$ cat src/rtl/pipe_stage_skid.sv
// Parametrised pipeline-stage register: two-entry skid buffer with valid/ready, flush and bubble clearing.
// Optional stall/flush performance counters are built when PIPE_STAGE_PERF_EN is defined.
module pipe_stage_skid #(
  parameter int DATA_W = 32,
  parameter int CTRL_W = 16
`ifdef PIPE_STAGE_PERF_EN
  ,
  parameter int CNT_W  = 32
`endif
) (
  input  logic              clk,
  input  logic              rst,
  input  logic              flush,
  input  logic              in_valid,
  output logic              in_ready,
  input  logic [DATA_W-1:0] in_data,
  input  logic [CTRL_W-1:0] in_ctrl,
  output logic              out_valid,
  input  logic              out_ready,
  output logic [DATA_W-1:0] out_data,
  output logic [CTRL_W-1:0] out_ctrl
`ifdef PIPE_STAGE_PERF_EN
  ,
  output logic [CNT_W-1:0]  stall_cnt,
  output logic [CNT_W-1:0]  flush_cnt
`endif
);

  logic              main_valid;
  logic [DATA_W-1:0] main_data;
  logic [CTRL_W-1:0] main_ctrl;
  logic              skid_valid;
  logic [DATA_W-1:0] skid_data;
  logic [CTRL_W-1:0] skid_ctrl;
  logic              ready_q;

  logic              accept;
  logic              drain;
  logic              main_free;

  assign accept    = in_valid & ready_q;
  assign drain     = main_valid & out_ready;
  assign main_free = ~main_valid | drain;

  // Main entry; its control field is forced to zero whenever it goes empty.
  always_ff @(posedge clk) begin
    if (rst) begin
      main_valid <= 1'b0;
      main_data  <= '0;
      main_ctrl  <= '0;
    end else if (flush) begin
      main_valid <= 1'b0;
      main_ctrl  <= '0;
    end else if (main_free) begin
      if (skid_valid) begin
        main_valid <= 1'b1;
        main_data  <= skid_data;
        main_ctrl  <= skid_ctrl;
      end else if (accept) begin
        main_valid <= 1'b1;
        main_data  <= in_data;
        main_ctrl  <= in_ctrl;
      end else begin
        main_valid <= 1'b0;
        main_ctrl  <= '0;
      end
    end
  end

  // Skid entry; flush only invalidates it, the payload registers keep their contents.
  always_ff @(posedge clk) begin
    if (rst) begin
      skid_valid <= 1'b0;
      skid_data  <= '0;
      skid_ctrl  <= '0;
    end else if (flush) begin
      skid_valid <= 1'b0;
    end else if (main_free) begin
      skid_valid <= 1'b0;
    end else if (accept) begin
      skid_valid <= 1'b1;
      skid_data  <= in_data;
      skid_ctrl  <= in_ctrl;
    end
  end

  // Registered ready mirrors the next-cycle skid occupancy.
  always_ff @(posedge clk) begin
    if (rst || flush) begin
      ready_q <= 1'b1;
    end else if (main_free) begin
      ready_q <= 1'b1;
    end else if (accept) begin
      ready_q <= 1'b0;
    end
  end

  assign in_ready  = ready_q;
  assign out_valid = main_valid;
  assign out_data  = main_data;
  assign out_ctrl  = main_ctrl;

`ifdef PIPE_STAGE_PERF_EN
  logic stall_evt;
  logic flush_evt;

  assign stall_evt = main_valid & ~out_ready;
  assign flush_evt = flush & (main_valid | skid_valid);

  // Saturating event counters; only reset clears them.
  always_ff @(posedge clk) begin
    if (rst) begin
      stall_cnt <= '0;
      flush_cnt <= '0;
    end else begin
      if (stall_evt && (stall_cnt != {CNT_W{1'b1}})) begin
        stall_cnt <= stall_cnt + 1'b1;
      end
      if (flush_evt && (flush_cnt != {CNT_W{1'b1}})) begin
        flush_cnt <= flush_cnt + 1'b1;
      end
    end
  end
`endif

endmodule

$ cat config.mk
export PLATFORM = ihp-sg13g2
export DESIGN_NAME = pipe_stage_skid
export DESIGN_NICKNAME = d
export VERILOG_FILES = /design/src/rtl/pipe_stage_skid.sv
export SDC_FILE = /design/constraint.sdc
export NUM_CORES = 1
export LEC_CHECK = 0
export ABC_AREA = 1
export BUFFER_PORTS_ARGS = -buffer_cell sg13g2_buf_2
export CAP_MARGIN = 20
export CORE_UTILIZATION = 41
export CTS_BUF_LIST = sg13g2_buf_4 sg13g2_buf_8
export DETAILED_ROUTE_END_ITERATION = 16
export GPL_TIMING_DRIVEN = 0
export PLACE_DENSITY = 0.65
export SYNTH_ARGS = -nofsm -noshare
export SYNTH_HDL_FRONTEND = slang
export SYNTH_SLANG_ARGS = --single-unit
$ cat constraint.sdc
create_clock -name clk -period 1.15 [get_ports clk]
set_input_delay 0.115 -clock clk [delete_from_list [all_inputs] [get_ports clk]]
set_output_delay 0.115 -clock clk [all_outputs]
set_load 0.005 [all_outputs]
==> results.json, run 1 <==
{
  "drt-initial-drc-count": 141,
  "fmax_ghz": 0.927,
  "port_buffers": 102,
  "drive_gt1_share_pct": 27.6,
  "vdd_ir_drop_max_v": 0.0126,
  "fill_cells": 1441,
  "start_kind": "register",
  "cellLeakagePower_nw": 742,
  "syn_inst": 687,
  "crit_start": "skid_valid",
  "track_usage_pct": 7.45,
  "antenna_found_initial": 0,
  "antenna_cells": 0,
  "cp_data_required_time_ns": 1.27,
  "cts.sinks": 99,
  "rrSetupSlack_ns": 0.07,
  "drv_fanout": 1,
  "place.gp.congestion": 0.504,
  "nWellTaps": 0,
  "hold_viol": 0,
  "drt-total-wl_um": 19500,
  "clock_latency_ns": 0.24,
  "die-area_um2": 36500,
  "dp_hpwl_um": 15500,
  "row_count": 40,
  "violations": "fanout limit",
  "fin_nets": 1003,
  "layout_common_cells": "nand2_1 (209), buf_2 (116), tiehi (99)",
  "clkTransAtPathRegs_ns": 0.03,
  "pre_cts_slack_ns": -0.546,
  "dr.pass1.iters": 5,
  "crit_fanout": 8,
  "period_share_pct": 93.8,
  "numCtsBuffers": 17,
  "reg2regPathDepth": 8,
  "via_per_inst": 4.63,
  "grt_max_degree": 17,
  "hold_ws_ns": 0.0542,
  "skew_ns": 0.00691,
  "core_area_um2": 23500,
  "area_delta_synth_final_pct": 26.3,
  "synth.avg_cell_area_um2": 14.5,
  "status": "finished, violations left",
  "postPlaceCellArea_um2": 11900,
  "dieHeight_um": 191,
  "grt_pass1_vias": 4793,
  "setup_viol": 0,
  "clockRootBuffer": "buf_8",
  "dr_total_vias": 4447,
  "critPathKind": "register to register",
  "min_delay_path_depth": 2,
  "clk_path_buf_depth": 2,
  "yosysWarningCount": 1,
  "relSlewSlack_pct": 91.4,
  "crit_end": "out_ctrl[14]",
  "ant_nets": 0,
  "num_io_pins": 103,
  "drc": 0,
  "yosysUniqueCellTypes": 21,
  "p_per_area_nw_per_um2": 589,
  "seq_area_frac_synth_pct": 48.6,
  "end_kind": "register",
  "wire_per_inst_um": 20.3,
  "slew_violations": 0,
  "regToRegEndpoint": "out_ctrl[14]",
  "mostFrequentLayoutCell": "nand2_1",
  "min_path_type": "input port to register",
  "min_period_ns": 1.08,
  "drv_cap": 0,
  "grt_setup_unrepaired": "no",
  "worstMarginPinSlew_ns": 0.215,
  "htreeDepth": 4,
  "grt-ovfl-total": 0,
  "crit_arrival_ns": 1.19,
  "multi_input_area_um2": 3880,
  "syn_area_um2": 9980,
  "seq_area_um2": 4850,
  "worst_slack_ns": 0.0715,
  "grt_pass1_wl_um": 30500,
  "ys_ff_latch": 99,
  "ctsHoldBuffers": 0,
  "start_util_pct": 42.4,
  "design_area_um2": 12600,
  "reg2reg_from": "skid_valid",
  "cts_tree": "built",
  "die_w_um": 191
}
layout make-up:
type	count	area share (%)
clock buffers	17	3.18
clock inverters	13	0.562
tie cells	99	5.70
flip-flops and latches	99	38.5
multi-input cells	463	30.8
repair buffers	146	11.2
plain buffers	39	6.27
inverters	85	3.76
critical path: stages (launching register included):
cell and delay (ns):
dfrbpq_1 0.19, buf_8 0.08, buf_4 0.09, buf_4 0.12
buf_2 0.10, buf_2 0.14, nor2_1 0.06, a21oi_1 0.09
o21ai_1 0.08
kinds of logic (layout without fill, tap and decap cells):
logic type             count (synthesis)  in the layout  share of synthesized area, %
buffers and inverters                124            300                          12.5
AO/OA/AOI/OAI                         68             68                          6.24
AND/OR/NAND/NOR                      395            395                          32.6
flip-flops                            99             99                          48.6
other                                  1             99                        0.0728
cells in the mapped netlist (all sizes together):
master    n  area [um^2]
nand2   213         1560
nor2    146         1360
dfrbpq   99         4850
inv      85          474
a21oi    51          468
buf      39          775
nor2b    32          290
o21ai    17          154
nor3      2         25.4
nand2b    1         9.07
nand3     1         9.07
tiehi     1         7.26
state kept, by name, indices dropped and copies added, names as in the netlist:
register and count:
out_valid 1, skid_data 32, in_ready 1, skid_ctrl 16, out_ctrl 16, skid_valid 1
out_data 32
how the worst min path moves through the flow:
stage / start / end / slack [ns]
after floorplan: in_valid / in_ready / 0.19
after global placement: out_ctrl[15] / out_ctrl[15] / 0.28
after detailed placement: out_ctrl[6] / out_ctrl[6] / 0.28
after CTS: in_valid / in_ready / 0.04
after global routing: in_valid / in_ready / 0.04
final: in_valid / in_ready / 0.05
power by group:
part	switching [mW]	internal, mW
combinational	0.316	0.278
sequential	0.0365	4.79
clock	0.884	1.11
total	1.24	6.18
through the flow:
| step | instances | setup TNS, ns | util [%] | total power [mW] |
|---|---|---|---|---|
| final | 961 | 0 | 53.6 | 7.42 |
| after global routing | 961 | 0 | 53.6 | 7.68 |
| after CTS | 957 | 0 | 53.1 | 7.48 |
| after detailed placement | 924 | -23.66 | 50.5 | 5.45 |
| after global placement | 887 | 0 | 49.4 | 5.43 |
| after floorplan | 785 | 0 | - | 5.22 |
layer usage:
layer / vias to the layer above / routed length, um / track usage [%]
Metal1: 2562 / - / -
Metal3: 33 / 9020 / 12.9
Metal4: 0 / 137 / 0
Metal2: 1852 / 10300 / 17.2
Metal5: - / 0 / 0
repair_timing:
item                       in CTS  in global routing
setup buffers                   3                  4
pin swaps                       2                  3
resized for setup              21                 16
setup endpoints to repair      84                 72
Note: power is estimated with default switching activity, not from simulation.
==> inputs of run 2 (changes only) <==
--- a/config.mk
+++ b/config.mk
@@ -8,11 +8,11 @@
 export ABC_AREA = 1
 export BUFFER_PORTS_ARGS = -buffer_cell sg13g2_buf_2
 export CAP_MARGIN = 20
-export CORE_UTILIZATION = 41
+export CORE_UTILIZATION = 58
 export CTS_BUF_LIST = sg13g2_buf_4 sg13g2_buf_8
 export DETAILED_ROUTE_END_ITERATION = 16
 export GPL_TIMING_DRIVEN = 0
-export PLACE_DENSITY = 0.65
+export PLACE_DENSITY = 0.87
 export SYNTH_ARGS = -nofsm -noshare
 export SYNTH_HDL_FRONTEND = slang
 export SYNTH_SLANG_ARGS = --single-unit
==> run 2 against run 1 <==
The run still ends with fanout limit unresolved. Design area hardly changed. Setup slack got worse by 0.035 ns. Cell count is 0.31% higher. Count of clock-buffer cells in the layout unchanged. Via count is 9.8% higher. Non-clock buffer count increased by 3. Largest power group unchanged.
==> results.json, run 2 (synthesized netlist as in run 1, its figures left out) <==
{
  "layout.cells.non_filler": 964,
  "drv_fanout": 1,
  "ant_nets": 0,
  "start_util_pct": 59.5,
  "mostFrequentLayoutCell": "nand2_1",
  "wire_per_inst_um": 21.0,
  "drive_gt1_share_pct": 27.1,
  "dieHeight_um": 166,
  "min_period_ns": 1.11,
  "start_kind": "input port",
  "worstMarginPinSlew_ns": 0.205,
  "drc": 0,
  "nWellTaps": 0,
  "die_w_um": 166,
  "hold_ws_ns": 0.0197,
  "setup_viol": 0,
  "row_count": 34,
  "fill_cells": 754,
  "skew_ns": 0.00273,
  "fmax_ghz": 0.898,
  "min_delay_path_depth": 5,
  "grt-ovfl-total": 0,
  "drt-total-wl_um": 20300,
  "core_area_um2": 16800,
  "drv_cap": 0,
  "grt_max_degree": 17,
  "hp-start": "in_ctrl[0]",
  "min_path_type": "input port to register",
  "hold_viol": 0,
  "die-area_um2": 27600,
  "period_share_pct": 96.8,
  "p_per_area_nw_per_um2": 589,
  "cellLeakagePower_nw": 353,
  "dp_cells": 924,
  "clk_path_buf_depth": 2,
  "critPathKind": "input port to register",
  "grt_pass1_vias": 4854,
  "place.gp.congestion": 0.506,
  "port_buffers": 102,
  "crit_fanout": 8,
  "end_kind": "register",
  "clkTransAtPathRegs_ns": 0.04,
  "num_io_pins": 103,
  "dr.pass1.iters": 4,
  "htreeDepth": 4,
  "status": "finished, violations left",
  "drt-initial-drc-count": 286,
  "dr_total_vias": 4883,
  "area_delta_synth_final_pct": 26.2,
  "rrSetupSlack_ns": 0.07,
  "pre_cts_slack_ns": -0.451,
  "dp_hpwl_um": 16000,
  "cp_data_required_time_ns": 1.38,
  "slew_violations": 0,
  "cts.sinks": 99,
  "worstHoldEndpoint": "skid_ctrl[0]",
  "numCtsBuffers": 17,
  "track_usage_pct": 10.1,
  "fin_nets": 1006,
  "relSlewSlack_pct": 91.8,
  "clockRootBuffer": "buf_4",
  "crit_arrival_ns": 1.34,
  "worst_slack_ns": 0.0366,
  "antenna_found_initial": 0,
  "clock_latency_ns": 0.34,
  "grt_pass1_wl_um": 32200,
  "layout_common_cells": "nand2_1 (209), buf_2 (115), tiehi (99)",
  "reg2reg_from": "in_ready",
  "antenna_cells": 0,
  "reg2regPathDepth": 8,
  "vdd_ir_drop_max_v": 0.00921,
  "via_per_inst": 5.07,
  "cts_tree": "built",
  "violations": "fanout limit",
  "regToRegEndpoint": "skid_data[25]"
}
[run 2: power breakdown]
part           switching, mW  internal [mW]
registers             0.0390           4.79
logic                  0.329          0.278
clock network          0.896           1.08
[run 2: layout make-up]
type | count | area [um^2] | area share, %
Tie cell | 99 | 719 | 5.71
Clock buffer | 17 | 392 | 3.11
Buffer | 39 | 775 | 6.16
Clock inverter | 13 | 70.8 | 0.562
Timing Repair Buffer | 149 | 1430 | 11.4
Multi-Input combinational cell | 463 | 3870 | 30.8
Sequential cell | 99 | 4850 | 38.6
Inverter | 85 | 474 | 3.76
[run 2: worst max-delay path: stages]
cell	delay, ns
dlygate4sd3_1	0.36
buf_2	0.10
nand2_2	0.07
nor3_2	0.11
buf_8	0.12
buf_8	0.08
buf_1	0.16
nand2_1	0.11
nand2_1	0.07
nor2_2	0.03
[run 2: worst max-delay path by stage]
stage                from             to  slack [ns]
2_1_floorplan    in_ready  skid_ctrl[10]        0.29
3_3_place_gp    out_ready   out_data[31]        0.22
3_5_place_dp    out_valid   skid_ctrl[9]       -0.45
4_1_cts          in_ready   skid_ctrl[9]       0.007
5_1_grt        skid_valid   out_data[30]      -0.009
6_report         in_valid  skid_data[25]        0.04
[run 2: stage by stage]
stage	area [um^2]	setup TNS [ns]	total power [mW]	util [%]
3_5_place_dp	11900	-14.84	5.45	70.8
2_1_floorplan	10700	0	5.22	-
5_1_grt	12600	-0.0178	7.66	75.0
3_3_place_gp	11600	0	5.41	69.2
4_1_cts	12500	0	7.43	74.2
6_report	12600	0	7.41	75.0
[run 2: repair_timing]
| item | CTS | global route |
|---|---|---|
| setup buffers | 2 | 6 |
| gates resized for setup | 18 | 16 |
| setup endpoints to repair | 66 | 73 |
| pin swaps | 1 | 3 |
| hold endpoints to repair | 2 | 0 |
| hold buffers | 2 | 0 |
[run 2: routing by layer]
metal / global-route usage [%] / routed length (um) / share of wire [%] / up-vias
Metal1: - / - / - / 2569
Metal2: 28.6 / 11500 / 57 / 2149
Metal4: 0.115 / 1030 / 5.1 / 2
Metal3: 13.8 / 7770 / 38 / 163
Metal5: 0 / 17 / 0.084 / -
==> inputs of run 3 (changes only) <==
==> constraint.sdc (replaced) <==
create_clock -name clk -period 1.05 [get_ports clk]
set_input_delay 0.105 -clock clk [delete_from_list [all_inputs] [get_ports clk]]
set_output_delay 0.105 -clock clk [all_outputs]
set_load 0.005 [all_outputs]
==> run 3 against run 2 <==
The run ends with fanout limit, setup timing unresolved. Via count rose by 3.7%. Sequential cell count did not move. Design area rose by 4.5%. Count of clock-buffer cells in the layout did not move. Global-route usage rose by 0.25 points. Register-to-register slack got worse by 0.08 ns. Non-clock buffer count rose by 21. Combinational power rose by 18%. Sequential power rose by 9.5%. Core utilization rose by 3.4 points. Highest routed layer unchanged.
==> results.json, run 3 (synthesized netlist as in run 1, its figures left out) <==
{
  "status": "finished, violations left",
  "violations": "fanout limit, setup timing",
  "grt_setup_unrepaired": "yes",
  "metal3WireLength_um": 7900,
  "clockRootBuffer": "buf_4",
  "dp_hpwl_um": 16000,
  "grt_pass1_vias": 4966,
  "slew_violations": 0,
  "relSlewSlack_pct": 90.8,
  "place.gp.congestion": 0.506,
  "clock_latency_ns": 0.34,
  "port_buffers": 102,
  "num_io_pins": 103,
  "area_delta_synth_final_pct": 31.9,
  "wl_metal4_um": 1450,
  "critPathKind": "input port to register",
  "ant_nets": 0,
  "fill_cells": 687,
  "dp_cells": 924,
  "min_period_ns": 1.08,
  "p_per_area_nw_per_um2": 621,
  "rrSetupSlack_ns": -0.01,
  "crit_fanout": 8,
  "hold_viol": 0,
  "core_area_um2": 16800,
  "die_w_um": 166,
  "worstMarginPinSlew_ns": 0.231,
  "cts.sinks": 99,
  "via_per_inst": 5.14,
  "start_kind": "input port",
  "track_usage_pct": 10.4,
  "crit_arrival_ns": 1.29,
  "wire_per_inst_um": 21.6,
  "vdd_ir_drop_max_v": 0.0196,
  "drv_cap": 0,
  "drt-total-wl_um": 21200,
  "layout_common_cells": "nand2_1 (201), buf_2 (111), tiehi (99)",
  "fin_nets": 1027,
  "antenna_found_initial": 0,
  "row_count": 34,
  "drive_gt1_share_pct": 29.1,
  "drc": 0,
  "end_kind": "register",
  "cts_tree": "built",
  "clkTransAtPathRegs_ns": 0.04,
  "fin_util_pct": 78.4,
  "layout.cells.non_filler": 985,
  "min_path_type": "input port to register",
  "grt_pass1_wl_um": 33000,
  "antenna_cells": 0,
  "period_share_pct": 103,
  "nWellTaps": 0,
  "start_util_pct": 59.5,
  "htreeDepth": 4,
  "numCtsBuffers": 17,
  "grt-ovfl-total": 0,
  "mostFrequentLayoutCell": "nand2_1",
  "dieHeight_um": 166,
  "clk_path_buf_depth": 2,
  "metal2Wirelength_um": 11800,
  "grt_max_degree": 17,
  "drt-initial-drc-count": 352,
  "total_power_mw": 8.17,
  "die-area_um2": 27600,
  "dr_total_vias": 5066,
  "dr.pass1.iters": 4,
  "skew_ns": 0.00291,
  "cellLeakagePower_nw": 339,
  "cp_data_required_time_ns": 1.26,
  "drv_fanout": 1,
  "fmax_ghz": 0.924,
  "setup_viol": 26,
  "worst_slack_ns": -0.0317
}
## run 3: cell types whose count changed in the layout (fill, tap and decap cells not counted), sizes merged
| cell | delta |
|---|---|
| buf | +15 |
| dlygate4sd3 | +6 |
## run 3: worst max-delay path, stage by stage
cell and delay [ns]:
dlygate4sd3_1 0.36, buf_2 0.10, nand2_2 0.07, nor3_2 0.14, buf_8 0.13, buf_16 0.08, buf_16 0.07, buf_16 0.07
buf_16 0.07, nor2_2 0.03, nor2_2 0.06
## run 3: metrics by stage
| stage | instance area (um^2) | setup slack [ns] | hold WS (ns) | setup TNS, ns |
|---|---|---|---|---|
| 2_1_floorplan | 10700 | 0.186 | 0.179 | 0 |
| 3_3_place_gp | 11600 | 0.129 | 0.268 | 0 |
| 3_5_place_dp | 11900 | -0.551 | 0.280 | -22.75 |
| 4_1_cts | 12800 | -0.00706 | 0.00163 | -0.0106 |
| 5_1_grt | 13200 | -0.0755 | 0.00827 | -2.16 |
| 6_report | 13200 | -0.0317 | 0.0254 | -0.278 |
## run 3: metal layers
layer   share of wire [%]  GRT usage, %  vias to the layer above
Metal1                  -             -                     2614
Metal2                 56          29.3                     2214
Metal3                 37          14.0                      233
Metal4                6.8         0.181                        5
Metal5               0.23             0                        -
## run 3: path summary, 6_finish.rpt
path                                    from            end  cells after the start
worst max-delay path                in_valid  skid_data[24]                     11
worst min-delay path              in_data[7]   skid_data[7]                      5
worst max register to register      in_ready  skid_data[24]                      9
worst min register to register  out_ctrl[10]   out_ctrl[10]                      2
## run 3: where the power goes
| part | total, mW | internal, mW | switching (mW) |
|---|---|---|---|
| Combinational | 0.716 | 0.340 | 0.376 |
| Sequential | 5.29 | 5.24 | 0.0425 |
| Clock | 2.17 | 1.19 | 0.978 |
## run 3: area by class of cell
cell class | count | area, um^2 | area share [%]
clock buffers | 17 | 392 | 2.98
clock inverters | 13 | 70.8 | 0.538
multi-input cells | 463 | 3920 | 29.8
inverters | 85 | 474 | 3.60
tie cells | 99 | 719 | 5.46
flip-flops and latches | 99 | 4860 | 36.9
repair buffers | 170 | 1910 | 14.5
plain buffers | 39 | 818 | 6.22
## run 3: what timing repair did
action,4_1_cts,5_1_grt
endpoints found under the setup margin,90,85
hold buffers,5,3
pin swaps,4,34
endpoints found under the hold margin,5,3
setup buffers,16,12
resized for setup,48,40
